===== config.mk =====
export PLATFORM = asap7
export DESIGN_NAME = jstk_dir_filter_flat
export DESIGN_NICKNAME = d
export VERILOG_FILES = /design/src/rtl/jstk_pkg.sv /design/src/rtl/jstk_dir_filter_if.sv /design/src/rtl/jstk_axis_filter.sv /design/src/rtl/jstk_dir_filter.sv /design/src/flat_wrapper.sv
export SDC_FILE = /design/constraint.sdc
export NUM_CORES = 1
export LEC_CHECK = 0
export BUFFER_PORTS_ARGS = -buffer_cell BUFx2_ASAP7_75t_R
export CORE_MARGIN = 2
export CORE_UTILIZATION = 40
export CORNER = WC
export DETAILED_ROUTE_END_ITERATION = 10
export GPL_TIMING_DRIVEN = 0
export HOLD_SLACK_MARGIN = 15.0
export PLACE_DENSITY = 0.63
export SLEW_MARGIN = 20
export SYNTH_ARGS = -nofsm -noshare
export SYNTH_HDL_FRONTEND = slang
export SYNTH_HIERARCHICAL = 1
export SYNTH_MINIMUM_KEEP_SIZE = 0
export SYNTH_SLANG_ARGS = --single-unit

===== constraint.sdc =====
# times in ps, capacitances in fF
create_clock -name clk -period 595 [get_ports clk]
set_input_delay 148.75 -clock clk [delete_from_list [all_inputs] [get_ports clk]]
set_output_delay 148.75 -clock clk [all_outputs]
set_load 1 [all_outputs]

===== src/rtl/jstk_pkg.sv =====
// Shared joystick types: per-axis class encoding, dir_state bit indices, raw frame field positions.
// Pure declarations; no latency, no backpressure.
package jstk_pkg;

    typedef enum logic [1:0] {
        CLS_NEUTRAL = 2'd0,
        CLS_POS     = 2'd1,
        CLS_NEG     = 2'd2
    } axis_cls_e;

    localparam int FRAME_W = 40;
    localparam int POS_W   = 10;

    localparam int DIR_UP    = 3;
    localparam int DIR_DOWN  = 2;
    localparam int DIR_LEFT  = 1;
    localparam int DIR_RIGHT = 0;

    localparam int X_HI_MSB = 39;
    localparam int X_HI_LSB = 38;
    localparam int X_LO_MSB = 23;
    localparam int X_LO_LSB = 16;
    localparam int Y_HI_MSB = 37;
    localparam int Y_HI_LSB = 36;
    localparam int Y_LO_MSB = 15;
    localparam int Y_LO_LSB = 8;
    localparam int TRIG_BIT = 35;
    localparam int JOY_BIT  = 34;

endpackage


===== src/rtl/jstk_dir_filter_if.sv =====
// Raw PmodJSTK frame bus: one-cycle valid strobe plus 40-bit frame.
// No backpressure: the consumer accepts a frame on every strobe.
interface jstk_dir_filter_if;
    import jstk_pkg::*;

    logic               frame_valid;
    logic [FRAME_W-1:0] frame_data;

    modport master (output frame_valid, frame_data);
    modport slave  (input  frame_valid, frame_data);
endinterface


===== src/rtl/jstk_axis_filter.sv =====
// One joystick axis: hysteresis classifier, frame-count debounce, optional auto-repeat (JSTK_AUTOREPEAT_EN).
// Class and pulses register on the frame's own edge; accepts a frame every cycle, no backpressure.
module jstk_axis_filter
    import jstk_pkg::*;
#(
`ifdef JSTK_AUTOREPEAT_EN
    parameter int REPEAT_DELAY  = 10,
    parameter int REPEAT_PERIOD = 4,
`endif
    parameter int CENTER        = 512,
    parameter int DEAD_ENTER    = 200,
    parameter int DEAD_EXIT     = 150,
    parameter int STABLE_FRAMES = 3
) (
    input  logic             clk,
    input  logic             rst_n,
    input  logic             pos_vld,
    input  logic [POS_W-1:0] pos,
    output axis_cls_e        cls,
    output logic             pulse_pos,
    output logic             pulse_neg
);

    localparam int CW = $clog2(STABLE_FRAMES + 1);
    localparam logic [10:0] HI_ENTER = 11'(CENTER + DEAD_ENTER);
    localparam logic [10:0] LO_ENTER = 11'(CENTER - DEAD_ENTER);
    localparam logic [10:0] HI_EXIT  = 11'(CENTER + DEAD_EXIT);
    localparam logic [10:0] LO_EXIT  = 11'(CENTER - DEAD_EXIT);

    axis_cls_e   raw;
    axis_cls_e   cand;
    logic [CW-1:0] cnt;
    logic [CW-1:0] cnt_nxt;
    logic        commit;
    logic [10:0] pos_w;

    assign pos_w = {1'b0, pos};

    // Exit thresholds only apply while already committed to that side.
    always_comb begin
        raw = CLS_NEUTRAL;
        if (pos_w > HI_ENTER)
            raw = CLS_POS;
        else if (pos_w < LO_ENTER)
            raw = CLS_NEG;
        else if (cls == CLS_POS && pos_w > HI_EXIT)
            raw = CLS_POS;
        else if (cls == CLS_NEG && pos_w < LO_EXIT)
            raw = CLS_NEG;
    end

    // cnt stays below STABLE_FRAMES because reaching it commits and clears.
    always_comb begin
        cnt_nxt = CW'(1);
        if (raw == cand && cnt != '0)
            cnt_nxt = cnt + CW'(1);
        commit = (raw != cls) && (int'(cnt_nxt) >= STABLE_FRAMES);
    end

`ifdef JSTK_AUTOREPEAT_EN
    logic [15:0] rep_cnt;
    logic [15:0] rep_nxt;
    logic        rep_first;
    logic        rep_fire;

    assign rep_nxt  = rep_cnt + 16'd1;
    assign rep_fire = rep_first ? (rep_nxt == 16'(REPEAT_DELAY)) : (rep_nxt == 16'(REPEAT_PERIOD));
`endif

    always_ff @(posedge clk) begin
        if (!rst_n) begin
            cls       <= CLS_NEUTRAL;
            cand      <= CLS_NEUTRAL;
            cnt       <= '0;
            pulse_pos <= 1'b0;
            pulse_neg <= 1'b0;
`ifdef JSTK_AUTOREPEAT_EN
            rep_cnt   <= '0;
            rep_first <= 1'b0;
`endif
        end else begin
            pulse_pos <= 1'b0;
            pulse_neg <= 1'b0;
            if (pos_vld) begin
                if (raw == cls) begin
                    cnt <= '0;
                end else if (commit) begin
                    cls       <= raw;
                    cnt       <= '0;
                    pulse_pos <= (raw == CLS_POS);
                    pulse_neg <= (raw == CLS_NEG);
                end else begin
                    cand <= raw;
                    cnt  <= cnt_nxt;
                end
`ifdef JSTK_AUTOREPEAT_EN
                // Schedule counts frames since the commit or since the last repeat.
                if (commit) begin
                    rep_cnt   <= '0;
                    rep_first <= 1'b1;
                end else if (cls != CLS_NEUTRAL) begin
                    if (rep_fire) begin
                        rep_cnt   <= '0;
                        rep_first <= 1'b0;
                        pulse_pos <= (cls == CLS_POS);
                        pulse_neg <= (cls == CLS_NEG);
                    end else if (rep_cnt != '1) begin
                        rep_cnt <= rep_nxt;
                    end
                end
`endif
            end
        end
    end

endmodule


===== src/rtl/jstk_dir_filter.sv =====
// PmodJSTK frame -> debounced direction state/pulses and button edge pulses (auto-repeat via JSTK_AUTOREPEAT_EN).
// Positions 1 cycle after the strobe, direction/button outputs 2 cycles; fully pipelined, no backpressure.
module jstk_dir_filter
    import jstk_pkg::*;
#(
`ifdef JSTK_AUTOREPEAT_EN
    parameter int REPEAT_DELAY  = 10,
    parameter int REPEAT_PERIOD = 4,
`endif
    parameter int CENTER        = 512,
    parameter int DEAD_ENTER    = 200,
    parameter int DEAD_EXIT     = 150,
    parameter int STABLE_FRAMES = 3
) (
    input  logic                     clk,
    input  logic                     rst_n,
    jstk_dir_filter_if.slave         bus,
    output logic [POS_W-1:0]         x_pos,
    output logic [POS_W-1:0]         y_pos,
    output logic [3:0]               dir_state,
    output logic [3:0]               dir_pulse,
    output logic                     btn_trig_pulse,
    output logic                     btn_joy_pulse
);

    logic      frame_q_vld;
    logic      trig_q;
    logic      joy_q;
    logic      trig_prev;
    logic      joy_prev;
    axis_cls_e x_cls;
    axis_cls_e y_cls;
    logic      x_pulse_pos, x_pulse_neg;
    logic      y_pulse_pos, y_pulse_neg;
    logic      unused_frame_bits;

    assign unused_frame_bits = ^{bus.frame_data[33:24], bus.frame_data[7:0]};

    always_ff @(posedge clk) begin
        if (!rst_n) begin
            frame_q_vld <= 1'b0;
            x_pos       <= '0;
            y_pos       <= '0;
            trig_q      <= 1'b0;
            joy_q       <= 1'b0;
        end else begin
            frame_q_vld <= bus.frame_valid;
            if (bus.frame_valid) begin
                x_pos  <= {bus.frame_data[X_HI_MSB:X_HI_LSB], bus.frame_data[X_LO_MSB:X_LO_LSB]};
                y_pos  <= {bus.frame_data[Y_HI_MSB:Y_HI_LSB], bus.frame_data[Y_LO_MSB:Y_LO_LSB]};
                trig_q <= bus.frame_data[TRIG_BIT];
                joy_q  <= bus.frame_data[JOY_BIT];
            end
        end
    end

    // Button edges compare consecutive frames, not consecutive clocks.
    always_ff @(posedge clk) begin
        if (!rst_n) begin
            trig_prev      <= 1'b0;
            joy_prev       <= 1'b0;
            btn_trig_pulse <= 1'b0;
            btn_joy_pulse  <= 1'b0;
        end else begin
            btn_trig_pulse <= 1'b0;
            btn_joy_pulse  <= 1'b0;
            if (frame_q_vld) begin
                trig_prev      <= trig_q;
                joy_prev       <= joy_q;
                btn_trig_pulse <= trig_q & ~trig_prev;
                btn_joy_pulse  <= joy_q & ~joy_prev;
            end
        end
    end

    jstk_axis_filter #(
`ifdef JSTK_AUTOREPEAT_EN
        .REPEAT_DELAY  (REPEAT_DELAY),
        .REPEAT_PERIOD (REPEAT_PERIOD),
`endif
        .CENTER        (CENTER),
        .DEAD_ENTER    (DEAD_ENTER),
        .DEAD_EXIT     (DEAD_EXIT),
        .STABLE_FRAMES (STABLE_FRAMES)
    ) u_x_axis (
        .clk       (clk),
        .rst_n     (rst_n),
        .pos_vld   (frame_q_vld),
        .pos       (x_pos),
        .cls       (x_cls),
        .pulse_pos (x_pulse_pos),
        .pulse_neg (x_pulse_neg)
    );

    jstk_axis_filter #(
`ifdef JSTK_AUTOREPEAT_EN
        .REPEAT_DELAY  (REPEAT_DELAY),
        .REPEAT_PERIOD (REPEAT_PERIOD),
`endif
        .CENTER        (CENTER),
        .DEAD_ENTER    (DEAD_ENTER),
        .DEAD_EXIT     (DEAD_EXIT),
        .STABLE_FRAMES (STABLE_FRAMES)
    ) u_y_axis (
        .clk       (clk),
        .rst_n     (rst_n),
        .pos_vld   (frame_q_vld),
        .pos       (y_pos),
        .cls       (y_cls),
        .pulse_pos (y_pulse_pos),
        .pulse_neg (y_pulse_neg)
    );

    always_comb begin
        dir_state            = '0;
        dir_state[DIR_UP]    = (y_cls == CLS_POS);
        dir_state[DIR_DOWN]  = (y_cls == CLS_NEG);
        dir_state[DIR_LEFT]  = (x_cls == CLS_NEG);
        dir_state[DIR_RIGHT] = (x_cls == CLS_POS);
        dir_pulse            = '0;
        dir_pulse[DIR_UP]    = y_pulse_pos;
        dir_pulse[DIR_DOWN]  = y_pulse_neg;
        dir_pulse[DIR_LEFT]  = x_pulse_neg;
        dir_pulse[DIR_RIGHT] = x_pulse_pos;
    end

endmodule

===== src/flat_wrapper.sv =====
// flat-port wrapper written by rule: the top's interface ports become plain ports
module jstk_dir_filter_flat import jstk_pkg::*;
#(

    parameter int CENTER        = 512,
    parameter int DEAD_ENTER    = 200,
    parameter int DEAD_EXIT     = 150,
    parameter int STABLE_FRAMES = 3
)
  (clk, rst_n, x_pos, y_pos, dir_state, dir_pulse, btn_trig_pulse, btn_joy_pulse, bus_frame_valid, bus_frame_data);
  jstk_dir_filter_if bus_i ();
  input  logic clk;
  input  logic rst_n;
  output logic [POS_W-1:0] x_pos;
  output logic [POS_W-1:0] y_pos;
  output logic [3:0] dir_state;
  output logic [3:0] dir_pulse;
  output logic btn_trig_pulse;
  output logic btn_joy_pulse;
  input wire logic [$bits(bus_i.frame_valid)-1:0] bus_frame_valid;
  input wire logic [$bits(bus_i.frame_data)-1:0] bus_frame_data;
  assign bus_i.frame_valid = bus_frame_valid;
  assign bus_i.frame_data = bus_frame_data;
  jstk_dir_filter #(.CENTER(CENTER), .DEAD_ENTER(DEAD_ENTER), .DEAD_EXIT(DEAD_EXIT), .STABLE_FRAMES(STABLE_FRAMES)) u_core (.clk(clk), .rst_n(rst_n), .bus(bus_i), .x_pos(x_pos), .y_pos(y_pos), .dir_state(dir_state), .dir_pulse(dir_pulse), .btn_trig_pulse(btn_trig_pulse), .btn_joy_pulse(btn_joy_pulse));
endmodule

===== asap7_excerpts/config.mk =====
# Excerpt of asap7/config.mk
# The design's config.mk overrides what is set with ?=.
export DONT_USE_CELLS          = *x1p*_ASAP7* *xp*_ASAP7*
export DONT_USE_CELLS          += SDF* ICG*
export MIN_ROUTING_LAYER       ?= M2
export MIN_CLK_ROUTING_LAYER   ?= M4
export MAX_ROUTING_LAYER       ?= M7

===== asap7_excerpts/tech.lef =====
# Excerpt of asap7/lef/asap7_tech_1x_201209.lef
LAYER M2
  TYPE ROUTING ;
  DIRECTION HORIZONTAL ;
  WIDTH 0.018 ;
  PITCH 0.045 0.036 ;
END M2
LAYER M3
  TYPE ROUTING ;
  DIRECTION VERTICAL ;
  PITCH 0.036 ;
  WIDTH 0.018 ;
END M3
LAYER M4
  TYPE ROUTING ;
  DIRECTION HORIZONTAL ;
  PITCH 0.048 ;
  WIDTH 0.024 ;
END M4
LAYER M5
  TYPE ROUTING ;
  DIRECTION VERTICAL ;
  PITCH 0.048 ;
  WIDTH 0.024 ;
END M5
LAYER M6
  TYPE ROUTING ;
  DIRECTION HORIZONTAL ;
  PITCH 0.064 ;
  WIDTH 0.032 ;
END M6
LAYER M7
  TYPE ROUTING ;
  DIRECTION VERTICAL ;
  PITCH 0.064 ;
  WIDTH 0.032 ;
  TYPE ROUTING ;
  DIRECTION VERTICAL ;
END M7
# Excerpt of asap7/lef/asap7sc7p5t_28_R_1x_220121a.lef
SITE asap7sc7p5t
  CLASS CORE ;
  SIZE 0.054 BY 0.270 ;
END asap7sc7p5t

===== asap7_excerpts/setRC.tcl =====
# Excerpt of asap7/setRC.tcl
# kohm/um and fF/um, for estimates until the routed wires are extracted.
set_layer_rc -layer M2 -resistance 4.62311E-02 -capacitance 1.84542E-01
set_layer_rc -layer M3 -resistance 3.63251E-02 -capacitance 1.53955E-01
set_layer_rc -layer M4 -resistance 2.03083E-02 -capacitance 1.89434E-01
set_layer_rc -layer M5 -resistance 1.93005E-02 -capacitance 1.71593E-01
set_layer_rc -layer M6 -resistance 1.18619E-02 -capacitance 1.76146E-01
set_layer_rc -layer M7 -resistance 1.25311E-02 -capacitance 1.47030E-01
set_wire_rc -signal -resistance 3.23151E-02 -capacitance 1.73323E-01
set_wire_rc -clock -resistance 5.13971E-02 -capacitance 1.44549E-01

===== asap7_excerpts/cells.lib =====
/* An excerpt, not the whole library; the values are those that the flow read. It holds, for a
   selection of cell families, the type with the most instances after synthesis (run 1). It also
   covers part of the worst setup path after layout (run 1). Delay tables are given for some arcs of
   that path. Where several tables fit an arc's edges, the slowest sets its delay; tables that set
   no delay on this path are left out. The other tables are samples, cut to their first index
   points. Units and nominal conditions, the same in each file, are given once. Everything else is
   left out. */
/* asap7/lib/NLDM/asap7sc7p5t_AO_RVT_SS_nldm_211120.lib.gz */
library (asap7sc7p5t_AO_RVT_SS_nldm_211120) {
  delay_model : table_lookup;
  capacitive_load_unit (1,ff);
  leakage_power_unit : "1pW";
  time_unit : "1ps";
  voltage_unit : "1V";
  nom_temperature : 100;
  nom_voltage : 0.63;
  operating_conditions (PVT_0P63V_100C) {
    process : 1;
    temperature : 100;
    voltage : 0.63;
  }
  lu_table_template (delay_template_7x7_x1) {
    variable_1 : input_net_transition;
    variable_2 : total_output_net_capacitance;
  }
  cell (AO21x2_ASAP7_75t_R) {
    area : 0.10206;
    pin (Y) {
      direction : output;
      function : "(A1 * A2) + (B)";
      timing () {
        related_pin : "B";
        timing_sense : positive_unate;
        timing_type : combinational;
        when : "(!A1 * A2)";
        cell_rise (delay_template_7x7_x1) {
          index_1 ("5, 10, 20, 40, 80, 160, 320");
          index_2 ("1.44, 2.88, 5.76, 11.52, 23.04, 46.08, 92.16");
          values ( \
            "22.1918, 27.3728, 36.9322, 55.5655, 92.5565, 166.349, 313.865", \
            "24.0494, 29.1886, 38.7344, 57.4128, 94.4022, 168.219, 315.714", \
            "27.6767, 32.8423, 42.4477, 61.111, 98.126, 171.934, 319.459", \
            "34.3185, 39.5038, 49.1006, 67.7856, 104.816, 178.659, 326.168", \
            "43.6878, 49.0631, 58.7324, 77.4608, 114.496, 188.282, 335.818", \
            "56.7503, 62.4705, 72.2913, 90.956, 128.126, 201.948, 349.334", \
            "74.1093, 80.5104, 90.7741, 109.527, 146.493, 220.4, 368.491" \
          );
        }
      }
    }
    pin (A1) {
      direction : input;
      capacitance : 0.514953;
    }
    pin (A2) {
      direction : input;
      capacitance : 0.529686;
    }
    pin (B) {
      direction : input;
      capacitance : 0.530288;
    }
  }
}
/* asap7/lib/NLDM/asap7sc7p5t_INVBUF_RVT_SS_nldm_220122.lib.gz */
library (asap7sc7p5t_INVBUF_RVT_SS_nldm_211120) {
  cell (INVx1_ASAP7_75t_R) {
    area : 0.04374;
    leakage_power () {
      value : 707.158;
    }
    pin (Y) {
      direction : output;
      function : "!A";
    }
    pin (A) {
      direction : input;
      capacitance : 0.578766;
    }
  }
}
/* asap7/lib/NLDM/asap7sc7p5t_OA_RVT_SS_nldm_211120.lib.gz */
library (asap7sc7p5t_OA_RVT_SS_nldm_211120) {
  cell (OA21x2_ASAP7_75t_R) {
    area : 0.10206;
    leakage_power () {
      value : 2495.68;
    }
    pin (Y) {
      direction : output;
      function : "(A1 * B) + (A2 * B)";
    }
    pin (A1) {
      direction : input;
      capacitance : 0.513005;
    }
    pin (A2) {
      direction : input;
      capacitance : 0.542924;
    }
    pin (B) {
      direction : input;
      capacitance : 0.531608;
    }
  }
}
/* asap7/lib/NLDM/asap7sc7p5t_SEQ_RVT_SS_nldm_220123.lib */
library (asap7sc7p5t_SEQ_RVT_SS_nldm_220123) {
  power_lut_template (passive_power_template_7x1) {
    variable_1 : input_transition_time;
  }
  cell (DFFHQNx1_ASAP7_75t_R) {
    area : 0.2916;
    leakage_power () {
      value : 3148.24;
    }
    pin (QN) {
      direction : output;
      function : "IQN";
    }
    pin (CLK) {
      direction : input;
      capacitance : 0.446638;
      internal_power () {
        when : "(!D * !QN)";
        fall_power (passive_power_template_7x1) {
          index_1 ("5, 10, 20");
          values ( \
            "0.451302, 0.449199, 0.445102" \
          );
        }
      }
    }
    pin (D) {
      direction : input;
      capacitance : 0.524726;
    }
    ff (IQN,IQNN) {
      clocked_on : "CLK";
      next_state : "!D";
    }
  }
}
/* asap7/lib/NLDM/asap7sc7p5t_SIMPLE_RVT_SS_nldm_211120.lib.gz */
library (asap7sc7p5t_SIMPLE_RVT_SS_nldm_211120) {
  lu_table_template (delay_template_7x7_x1) {
    variable_1 : input_net_transition;
    variable_2 : total_output_net_capacitance;
  }
  cell (AND2x2_ASAP7_75t_R) {
    area : 0.08748;
    leakage_power () {
      value : 2258.46;
    }
    pin (Y) {
      direction : output;
      function : "(A * B)";
    }
    pin (A) {
      direction : input;
      capacitance : 0.447496;
    }
    pin (B) {
      direction : input;
      capacitance : 0.490388;
    }
  }
  cell (NAND2x1_ASAP7_75t_R) {
    area : 0.08748;
    pin (Y) {
      direction : output;
      function : "(!A) + (!B)";
      timing () {
        related_pin : "A";
        timing_sense : negative_unate;
        timing_type : combinational;
        cell_fall (delay_template_7x7_x1) {
          index_1 ("5, 10, 20, 40, 80, 160, 320");
          index_2 ("0.72, 1.44, 2.88, 5.76, 11.52, 23.04, 46.08");
          values ( \
            "10.402, 13.6025, 19.934, 32.554, 57.7606, 108.158, 208.919", \
            "12.0322, 15.2586, 21.6163, 34.2424, 59.4611, 109.865, 210.637", \
            "14.6827, 18.1063, 24.5065, 37.1576, 62.3612, 112.783, 213.525", \
            "18.3263, 22.4295, 29.7093, 42.6, 67.7948, 118.3, 218.948", \
            "23.3257, 28.7459, 37.6811, 52.6073, 78.271, 128.941, 229.611", \
            "28.8695, 36.6375, 48.7152, 67.6634, 98.083, 150.588, 250.867", \
            "33.6787, 45.0014, 62.3365, 88.6727, 127.749, 188.975, 294.827" \
          );
        }
      }
    }
    pin (A) {
      direction : input;
      capacitance : 0.924899;
    }
    pin (B) {
      direction : input;
      capacitance : 0.924444;
    }
  }
  cell (NOR2x1_ASAP7_75t_R) {
    area : 0.08748;
    leakage_power () {
      value : 1352.53;
    }
    pin (Y) {
      direction : output;
      function : "(!A * !B)";
    }
    pin (A) {
      direction : input;
      capacitance : 0.940205;
    }
    pin (B) {
      direction : input;
      capacitance : 0.955654;
    }
  }
  cell (XOR2x1_ASAP7_75t_R) {
    area : 0.17496;
    pin (Y) {
      direction : output;
      function : "(A * !B) + (!A * B)";
      timing () {
        related_pin : "B";
        timing_sense : negative_unate;
        timing_type : combinational;
        when : "A";
        cell_rise (delay_template_7x7_x1) {
          index_1 ("5, 10, 20, 40, 80, 160, 320");
          index_2 ("0.72, 1.44, 2.88, 5.76, 11.52, 23.04, 46.08");
          values ( \
            "14.9244, 19.8026, 29.1718, 47.5503, 84.0593, 156.926, 302.5", \
            "16.0771, 21.0174, 30.4499, 48.9115, 85.4847, 158.328, 303.954", \
            "18.3372, 23.302, 32.8336, 51.3662, 88.0303, 160.945, 306.527", \
            "21.7462, 27.4861, 37.4509, 56.103, 92.8875, 165.978, 311.669", \
            "26.2833, 33.4881, 45.5018, 65.9436, 102.796, 175.854, 321.78", \
            "32.3704, 41.4583, 56.7183, 81.5089, 122.597, 195.882, 340.979", \
            "40.1973, 51.7963, 71.6298, 103.044, 153.006, 236.004, 382.445" \
          );
        }
      }
    }
    pin (A) {
      direction : input;
      capacitance : 1.40758;
    }
    pin (B) {
      direction : input;
      capacitance : 1.41527;
    }
  }
}

After elaboration in Yosys (flattened, before gate mapping)
Index checks and enable logic that the tools add are counted.
{ "op_classes": {"add_sub_neg": 2, "n_lt_le_gt_ge": 10, "eq_ne": 14, "muxes": 14, "n_bitwise": 10, "reduce_logical": 17} }
{ "ops": {"columns": ["op", "count"], "rows": [
  ["10-bit greater-than comparator (second input constant)", 4],
  ["10-bit by 9-bit < comparator with 1-bit output (second input constant)", 4],
  ["2-bit 2-to-1 mux", 14],
  ["3-bit AND reduction", 4],
  ["2-bit by 1-bit == test with 1-bit output (second input constant)", 4],
  ["2-bit == test", 4],
  ["2-bit == test (second input constant)", 4],
  ["1-bit logical AND", 8],
  ["1-bit NOT", 8],
  ["4-bit OR reduction", 2],
  ["2-bit by 1-bit adder with 2-bit output (second input constant)", 2],
  ["2-bit >= comparator (second input constant)", 2],
  ["2-bit inequality test", 2],
  ["2-bit nonzero test", 2],
  ["1-bit bitwise AND", 2],
  ["2-bit AND reduction", 1]
]} }
{ "totals": {"register_bits": 43, "inputBits": 43, "out_inout_bits": 30} }

Logic depth before layout (Yosys ltp)
Gate-level depths: netlist (run 1).
{ "logic_depth": {"ltp_word": 13, "mapped_depth": 10, "mapped_depth_nobuf": 9} }

Modules after synthesis
Netlist (run 1), hierarchy kept.
{ "modules_own_cells": {"columns": ["mod", "n_inst", "cells_each", "area_each_um2", "seq_area_each_um2"], "rows": [
  ["jstk_dir_filter", 1, 144, 17.919, 7.873],
  ["jstk_axis_filter at u_core.u_x_axis", 1, 78, 9.054, 2.333],
  ["jstk_axis_filter at u_core.u_y_axis", 1, 68, 8.471, 2.333]
]} }

Worst setup path after synthesis (run 1)
OpenSTA, ideal clock, no wires.
{ "synth_timing": {"kind": "flip-flop to flip-flop", "from": "register u_core.x_pos[7]", "to": "register u_core.u_x_axis.cls[0]", "setup_time_ps": 28.1, "t_arrival_ps": 482.7, "required_time_ps": 566.9, "setup_slack_ps": 84.2, "path_stages_with_launch": 10, "n_path_buf": 0, "cell_sequence": "DFFHQNx1 INVx1 NAND2x1 OR5x1 OA211x2 AO31x2 XOR2x1 AND5x1 AND3x2 AO21x2"} }
{ "synth_via": {"elab_chain_cells": 12, "elab_cells_between_ends": 19, "classes_between": "5 x order compare; 3 x eq/ne; 5 x mux; 1 x bitwise; 5 x reduce/logical"} }
{ "synth_rtl": {"columns": ["element", "line", "rtl"], "rows": [
  ["start: declaration", "jstk_dir_filter.sv:18", "output logic [POS_W-1:0] x_pos,"],
  ["start signal: assignment", "jstk_dir_filter.sv:49", "x_pos <= {bus.frame_data[X_HI_MSB:X_HI_LSB], bus.frame_data[X_LO_MSB:X_LO_LSB]};"],
  ["10-bit by 9-bit < comparator with 1-bit output", "jstk_axis_filter.sv:48", "else if (cls == CLS_NEG && pos_w < LO_EXIT)"],
  ["1-bit logical AND", "jstk_axis_filter.sv:48", null],
  ["2-bit 2-to-1 mux", "jstk_axis_filter.sv:48", null],
  ["2-bit 2-to-1 mux", "jstk_axis_filter.sv:46", "else if (cls == CLS_POS && pos_w > HI_EXIT)"],
  ["2-bit 2-to-1 mux", "jstk_axis_filter.sv:44", "else if (pos_w < LO_ENTER)"],
  ["2-bit 2-to-1 mux *", "jstk_axis_filter.sv:42", "if (pos_w > HI_ENTER)"],
  ["2-bit == test", "jstk_axis_filter.sv:55", "if (raw == cand && cnt != '0)"],
  ["1-bit logical AND", "jstk_axis_filter.sv:55", null],
  ["2-bit 2-to-1 mux", "jstk_axis_filter.sv:55", null],
  ["2-bit >= comparator", "jstk_axis_filter.sv:57", "commit = (raw != cls) && (int'(cnt_nxt) >= STABLE_FRAMES);"],
  ["1-bit logical AND", "jstk_axis_filter.sv:57", null],
  ["3-bit AND reduction (no line)", null, null],
  ["end signal: assignment", "jstk_axis_filter.sv:88", "cls <= raw;"],
  ["end: declaration", "jstk_axis_filter.sv:19", "output axis_cls_e cls,"]
]} }
Every way passes the cells marked *; elsewhere a longest branch is shown, timed or not.
A chain may end at the register's enable or synchronous reset.

Worst setup path in the final report (run 1)
Same ends and word-level chain as after synthesis.

The excerpt's cells in the synthesized netlist (run 1)
{ "synth_cell_usage": {"columns": ["cell_type", "count", "area_um2"], "rows": [
  ["INVx1", 48, 2.100],
  ["DFFHQNx1", 43, 12.539],
  ["AND2x2", 38, 3.324],
  ["OA21x2", 32, 3.266],
  ["NOR2x1", 31, 2.712],
  ["NAND2x1", 6, 0.525],
  ["AO21x2", 2, 0.204],
  ["XOR2x1", 1, 0.175],
  ["types not in the excerpt (34)", 89, 10.600],
  ["total", 290, 35.444]
]} }

Worst setup path after layout (run 1), arc by arc
Extracted parasitics: loads include the wires, and delays are computed at the effective capacitance, not at the whole load.
{ "layout_launch": {"kind": "flip-flop to flip-flop", "launch_clock_arrival_ps": 76.5} }
{ "layout_arcs": {"columns": ["cell_type", "arc", "edge_in_out", "wire_delay_in_ps", "input_transition_ps", "load_cap_fF", "arc_delay_ps", "out_arrival_ps"], "rows": [
  ["DFFHQNx1", "CLK->QN", "rise->fall", 0.0, 51.9, 1.81, 95.9, 172.5],
  ["INVx1", "A->Y", "fall->rise", 0.1, 44.6, 5.55, 55.5, 228.1],
  ["NAND2x1", "A->Y", "rise->fall", 0.4, 88.4, 0.61, 23.0, 251.5],
  ["OR5x1", "E->Y", "fall->fall", 0.0, 24.6, 0.51, 72.3, 323.9],
  ["OA211x2", "A2->Y", "fall->fall", 0.0, 23.6, 2.39, 57.4, 381.4],
  ["AO31x2", "B->Y", "fall->fall", 0.2, 29.3, 2.65, 40.3, 421.8],
  ["XOR2x1", "B->Y", "fall->rise", 0.2, 20.6, 2.21, 28.4, 450.5],
  ["AND5x1", "E->Y", "rise->rise", 0.3, 48.2, 1.67, 72.3, 523.1],
  ["AND3x2", "C->Y", "rise->rise", 0.2, 40.1, 1.27, 47.9, 571.1],
  ["AO21x2", "B->Y", "rise->rise", 0.1, 24.3, 0.56, 25.9, 597.2]
]} }
{ "layout_path_end": {"t_arrival_ps": 597.2, "required_time_ps": 653.7, "setup_slack_ps": 56.5} }

==> flow_summary_export.csv, run 1 <==
group,metric,value,unit
status,outcome,"complete, no violations",
sta,skew,6.38,ps
cts,clockRootBuffer,"BUFx2",
floorplanning,io_pins,73,
cts,cts_made_buffers,5,
finish,areaGrowthSynthToFinish,17.7,%
cts,cts.sinks,43,
worst_hold_path,hold_path_class,"reg -> reg",
place,post-dp-hpwl,497,um
routing,wl,615,um
finish,final_util,48.7,%
sta,slew-limit-headroom,60.2,%
place,gp_congestion,0.530,
cts,cts_tree,"built",
routing,wire_per_inst,1.47,um
pwr,clock_power_share,21.6,%
sta,fin_crit,539,ps
logic_synthesis,ys_types,42,
sta,worstMarginPinSlew,127,ps
cts,h-tree-depth,2,
place,io_buffer_count,53,
logic_synthesis,syn-cell-area,35.4,sq um
logic_synthesis,syn_avg_cell_area,0.122,sq um
finish,drive_above_1_share,50.7,%
finish,diodes,0,
sta,fin_crit_sh,90.5,%
logic_synthesis,ys.flop_type,"DFFHQNx1",
sta,final_max_slew_viol_count,0,
floorplanning,rows,34,
logic_synthesis,async_flop_share,0,%
global_routing,grt_max_degree,25,
cts,postCtsSetupBuffers,0,
pwr,peakVddDrop,0.868,mV
logic_synthesis,yosys.cell_count.top_type,"INVx1",
logic_synthesis,synth_largest_area_cell,"DFFHQNx1",
floorplanning,dieArea,180,sq um
critical_path,r2r_cells,9,
sta,rsz0062_at_grt,"no",
logic_synthesis,ys.warnings.count,35,
critical_path,reg2reg_from,"u_core/x_pos[7]$_SDFFE_PN0P_",
pwr,powerDensity,3010,nW/um^2
cts,clk_latency,77,ps
logic_synthesis,synth_top_area_share,35.4,%
cts,post_cts_resized,0,
pwr,p_sw,0.0000332,W
sta,setup_viol,0,
routing,drt-m2-wl,247,um
routing,route.m4.wl,58,um
routing,vias_per_cell,5.60,
floorplanning,initial_utilization,41.3,%
finish,nets,393,
cts,clkSlewWorstSetupHoldPaths,55,ps
logic_synthesis,ys_seq_area_share,35.4,%
worst_hold_path,worstHoldStart,"u_core/joy_prev$_SDFFE_PN0P_",
sta,report.final.hold_viol_count,0,
global_routing,grt-ovfl-total,0,
logic_synthesis,synth.ff_latch_count,43,
critical_path,cp.required,654,ps
pwr,combPwrFrac,20.9,%
sta,whs,86.1,ps
cts,cts_buffer_depth,2,
cts,postCtsHoldBufs,0,
routing,m3_length,282,um
pwr,switching_share,26.4,%
routing,post-route-drc-count,0,
logic_synthesis,postSynthCellCount,290,
floorplanning,die_x,13.4,um
pwr,pwr-share-seq,57.4,%
routing,dr.pass1.iters,3,
logic_synthesis,synth_area_leaders,"DFFHQNx1, AND2x2, OA21x2",
worst_hold_path,whs_path_depth,1,
global_routing,grt_pass1_wl,1030,um
routing,drtAntennaViolNets,0,
pwr,leakage,567,nW
critical_path,end_kind,"flip-flop",
critical_path,crit_arrival,597,ps
global_routing,grt_pass1_vias,2259,
finish,fin_area,41.7,sq um
routing,vias,2335,
floorplanning,core,85.8,sq um
sta,finalSetupTns,0,ps
place,dpl-instance-area,41.3,sq um
global_routing,gr-usage-all-layers,4.26,%
routing,first_iter_violations,49,
worst_hold_path,min_to,"u_core/btn_joy_pulse$_SDFF_PN0_",
critical_path,critPathLaunchType,"flip-flop",
logic_synthesis,syn-num-nets,333,
critical_path,rr_endpoint,"u_core/u_x_axis/cls[0]$_SDFFE_PN0P_",
run,maxCapViolCount,0,
pwr,p_int,0.0000920,W
floorplanning,die-height,13.4,um
sta,clock.fmax,1.86,GHz
critical_path,cp_max_fo,8,
critical_path,crit_type,"reg -> reg",
logic_synthesis,synth_common_cells,"INVx1, DFFHQNx1, AND2x2",
critical_path,rrSetupSlack,56,ps
==> routing by layer <==
layer  part of all wire, %  track usage, %  vias to the layer above
M1                       -               -                     1056
M3                      46            8.13                      108
M5                     4.2            1.36                        0
M7                       0               0                        -
M6                       0               0                        0
M2                      40            9.07                     1134
M4                     9.4            2.27                       37
==> worst max path at each step <==
stage | startpoint | endpoint | slack (ps)
after detailed placement | u_core/x_pos[7]$_SDFFE_PN0P_ | u_core/u_x_axis/cls[0]$_SDFFE_PN0P_ | 65
after global placement | u_core/x_pos[7]$_SDFFE_PN0P_ | u_core/u_x_axis/cls[0]$_SDFFE_PN0P_ | 68
after CTS | u_core/x_pos[7]$_SDFFE_PN0P_ | u_core/u_x_axis/cls[0]$_SDFFE_PN0P_ | 57
after global routing | u_core/x_pos[7]$_SDFFE_PN0P_ | u_core/u_x_axis/cls[0]$_SDFFE_PN0P_ | 42
final | u_core/x_pos[7]$_SDFFE_PN0P_ | u_core/u_x_axis/cls[0]$_SDFFE_PN0P_ | 56
after floorplan | u_core/x_pos[7]$_SDFFE_PN0P_ | u_core/u_x_axis/cls[0]$_SDFFE_PN0P_ | 84
==> placed cells by master, fill, tap and decap left out, drive strengths merged, types with 2 or more instances in the layout <==
cell	n
AO21	13
OR4	7
OR3	5
AND3	4
AOI211	2
OA21	32
NAND2	7
AND2	40
BUF	74
OR2	2
XOR2	2
AND5	3
AO22	2
INV	51
NAND3	2
AND4	6
XNOR2	6
OA211	8
DFFHQN	43
NOR2	31
==> metrics by stage <==
stage	instances	power (W)	worst slack [ps]
after detailed placement	411	0.000102	64.6
after CTS	417	0.000127	56.6
after global routing	417	0.000130	41.6
after floorplan	290	0.0000952	84.2
after global placement	411	0.000101	67.8
final	417	0.000126	56.5
==> flip-flops by register name, summed over array words and instances, names as in the netlist <==
register                   cells
u_core/joy_q                   1
u_core/u_x_axis/pulse_neg      1
u_core/u_y_axis/pulse_neg      1
u_core/u_x_axis/cand           2
u_core/btn_trig_pulse          1
u_core/u_y_axis/cand           2
u_core/u_y_axis/cnt            2
u_core/joy_prev                1
u_core/y_pos                  10
u_core/trig_q                  1
u_core/trig_prev               1
u_core/btn_joy_pulse           1
u_core/u_x_axis/cls            2
u_core/u_x_axis/cnt            2
u_core/u_y_axis/pulse_pos      1
u_core/x_pos                  10
u_core/u_y_axis/cls            2
u_core/u_x_axis/pulse_pos      1
u_core/frame_q_vld             1
==> critical path, cell delays in order, from the launching register on <==
cell and delay (ps):
DFFHQNx1 96, INVx1 56, NAND2x1 23, OR5x1 72, OA211x2 57, AO31x2 40, XOR2x1 28, AND5x1 72
AND3x2 48, AO21x2 26
==> cells by family (layout without fill, tap and decap cells) <==
family	after synthesis	in the layout	share of synthesized area [%]
AOI/OAI and AO/OA	65	65	20.6
xor gates and xnor gates	8	8	3.74
buffers and inverters	66	125	11.6
DFF	43	43	35.4
and+or+nand+nor	108	108	28.6
==> final cells by class <==
| type | instances | area (sq um) |
|---|---|---|
| buffer | 15 | 1.81 |
| inverter | 51 | 2.30 |
| sequential | 43 | 12.5 |
| fill | 522 | 44.0 |
| clock buffer | 6 | 0.437 |
| tap | 68 | 1.98 |
| multi-input combinational | 181 | 18.8 |
| timing repair buffer | 53 | 3.86 |
==> power by group through the flow <==
stage | Sequential (W) | Combinational [W] | Clock (W)
finish | 0.0000723 | 0.0000263 | 0.0000272
detailed placement | 0.0000751 | 0.0000266 | 0
global placement | 0.0000751 | 0.0000264 | 0
floorplan | 0.0000749 | 0.0000203 | 0
CTS | 0.0000723 | 0.0000266 | 0.0000282
global route | 0.0000725 | 0.0000279 | 0.0000295
No activity file was read; power rests on OpenSTA's default activity.
==> run 2: changes to the inputs <==
- CORE_UTILIZATION: 40 -> 35
- PLACE_DENSITY: 0.63 -> 0.57
==> run 2 against run 1 <==
Effect of this change:
- sequential cell count unchanged
- first-iteration DRC count down 57%
- global-route usage shrank 0.27 points
- via count up 2.6%
- core utilization is 5.2 points lower
- non-clock buffer count unchanged
- critical endpoint is now u_core/u_x_axis/cnt[0]$_SDFFE_PN0P_
==> flow_summary_export.csv, run 2 (same netlist as run 1, synthesis figures left out) <==
group,metric,value,unit
status,outcome,"complete, no violations",
cts,h-tree-depth,2,
pwr,powerDensity,3220,nW/um^2
cts,post_cts_resized,0,
critical_path,path_cells,"INVx1 > NAND2x1 > OR5x1 > OA211x2 > AO31x2 > XOR2x1 > NAND2x1 > OA21x2 > AO32x1 > BUFx2",
floorplanning,io_pins,73,
sta,clock.fmax,1.83,GHz
worst_hold_path,worstHoldStart,"u_core/joy_prev$_SDFFE_PN0P_",
floorplanning,dieArea,198,sq um
cts,cts.sinks,43,
place,dp.cells,415,
sta,setup_viol,0,
global_routing,grt_pass1_wl,1050,um
global_routing,gr-usage-all-layers,3.99,%
cts,postCtsHoldBufs,0,
sta,skew,9.06,ps
finish,mostFrequentLayoutCells,"BUFx2, INVx1, DFFHQNx1, AND2x2, OA21x2",
pwr,p_int,0.0000993,W
critical_path,cpMostUsedCell,"NAND2x1",
cts,clkSlewWorstSetupHoldPaths,64,ps
critical_path,slowest_delay,99,ps
pwr,pwr-share-seq,53.3,%
pwr,switching_share,26.4,%
finish,fin_area,42.2,sq um
floorplanning,rows,36,
cts,cts_buffer_depth,2,
routing,wl,643,um
critical_path,crit_family,"compound AO/OA/AOI/OAI gates",
critical_path,cp_max_fo,8,
run,maxCapViolCount,0,
sta,whs,86.3,ps
routing,first_iter_violations,21,
critical_path,crit_type,"reg -> reg",
finish,drive_above_1_share,51.0,%
sta,slew-limit-headroom,59.5,%
global_routing,grt-ovfl-total,0,
pwr,clock_power_share,27.3,%
sta,finalSetupTns,0,ps
global_routing,grt_max_degree,25,
place,post-dp-hpwl,516,um
sta,fin_crit_sh,91.8,%
pwr,p_sw,0.0000358,W
routing,vias_per_cell,5.66,
pwr,combPwrFrac,19.4,%
finish,nFillCells,541,
place,dpl-instance-area,41.4,sq um
floorplanning,core,97.1,sq um
finish,mostFrequentLayoutCell,"BUFx2",
finish,reg.largest.list,"u_core/x_pos x10, u_core/y_pos x10",
routing,wire_per_inst,1.52,um
sta,rsz0062_at_grt,"no",
finish,diodes,0,
sta,report.final.hold_viol_count,0,
cts,cts_tree,"built",
global_routing,grt_pass1_vias,2312,
routing,dr.pass1.iters,2,
critical_path,critPathLaunchType,"flip-flop",
cts,clockRootBuffer,"BUFx2",
place,gp_congestion,0.509,
finish,final_cells,423,
cts,clk_latency,83,ps
critical_path,crit_slowest_cell,"DFFHQNx1",
critical_path,cp.required,657,ps
routing,post-route-drc-count,0,
floorplanning,die-height,14.1,um
cts,cts_made_buffers,5,
finish,nets,393,
critical_path,startpoint,"u_core/x_pos[7]$_SDFFE_PN0P_",
worst_hold_path,hold_path_class,"reg -> reg",
cts,postCtsSetupBuffers,0,
critical_path,crit_arrival,609,ps
critical_path,reg2reg_from,"u_core/x_pos[7]$_SDFFE_PN0P_",
place,io_buffer_count,53,
sta,worstMarginPinSlew,129,ps
floorplanning,die_x,14.1,um
floorplanning,initial_utilization,36.5,%
pwr,peakVddDrop,0.972,mV
critical_path,end_kind,"flip-flop",
sta,fin_crit,546,ps
finish,register_area,12.5,sq um
routing,vias,2396,
sta,final_max_slew_viol_count,0,
finish,multi_input_area,18.8,sq um
place,dpl_worst_slack,62.7,ps
sta,worst_slack,48.8,ps
pwr,leakage,573,nW
finish,areaGrowthSynthToFinish,19.0,%
critical_path,timing.critical_path.buf_inv,2,
routing,drtAntennaViolNets,0,
==> run 2: layout make-up <==
type / count / share of cell area (%)
multi-input combinational: 181 / 44.6
clock inverter: 1 / 0.173
sequential: 43 / 29.7
clock buffer: 7 / 1.63
timing repair buffer: 53 / 9.16
tap: 72 / 4.98
buffer: 15 / 4.29
inverter: 51 / 5.46
==> run 2: path summary, 6_finish.rpt <==
kind	end	cells after the start	slack [ps]
setup / recovery	u_core/u_x_axis/cnt[0]$_SDFFE_PN0P_	10	49
hold / removal	u_core/btn_joy_pulse$_SDFF_PN0_	1	86
setup reg to reg	u_core/u_x_axis/cnt[0]$_SDFFE_PN0P_	10	49
hold reg to reg	u_core/btn_joy_pulse$_SDFF_PN0_	1	86
==> run 2: through the flow <==
stage | power [W] | utilization (%)
2_1_floorplan | 0.0000952 | -
3_3_place_gp | 0.000102 | 42.6
3_5_place_dp | 0.000102 | 42.6
4_1_cts | 0.000137 | 43.4
5_1_grt | 0.000140 | 43.4
6_report | 0.000136 | 43.4
==> run 2: power groups by stage <==
stage          Combinational, W  Sequential, W   Clock, W
2_1_floorplan         0.0000203      0.0000749          0
3_3_place_gp          0.0000265      0.0000751          0
3_5_place_dp          0.0000267      0.0000751          0
4_1_cts               0.0000267      0.0000724  0.0000381
5_1_grt               0.0000280      0.0000726  0.0000397
6_report              0.0000263      0.0000723  0.0000370
==> run 2: routing by layer <==
metal  vias to the layer above  global-route usage, %  routed length [um]
M1                        1058                      -                   -
M2                        1203                   8.47                 267
M3                          98                   7.65                 292
M4                          37                   1.82                  53
M5                           0                   1.62                  30
M6                           0                      0                   0
M7                           -                      0                   0
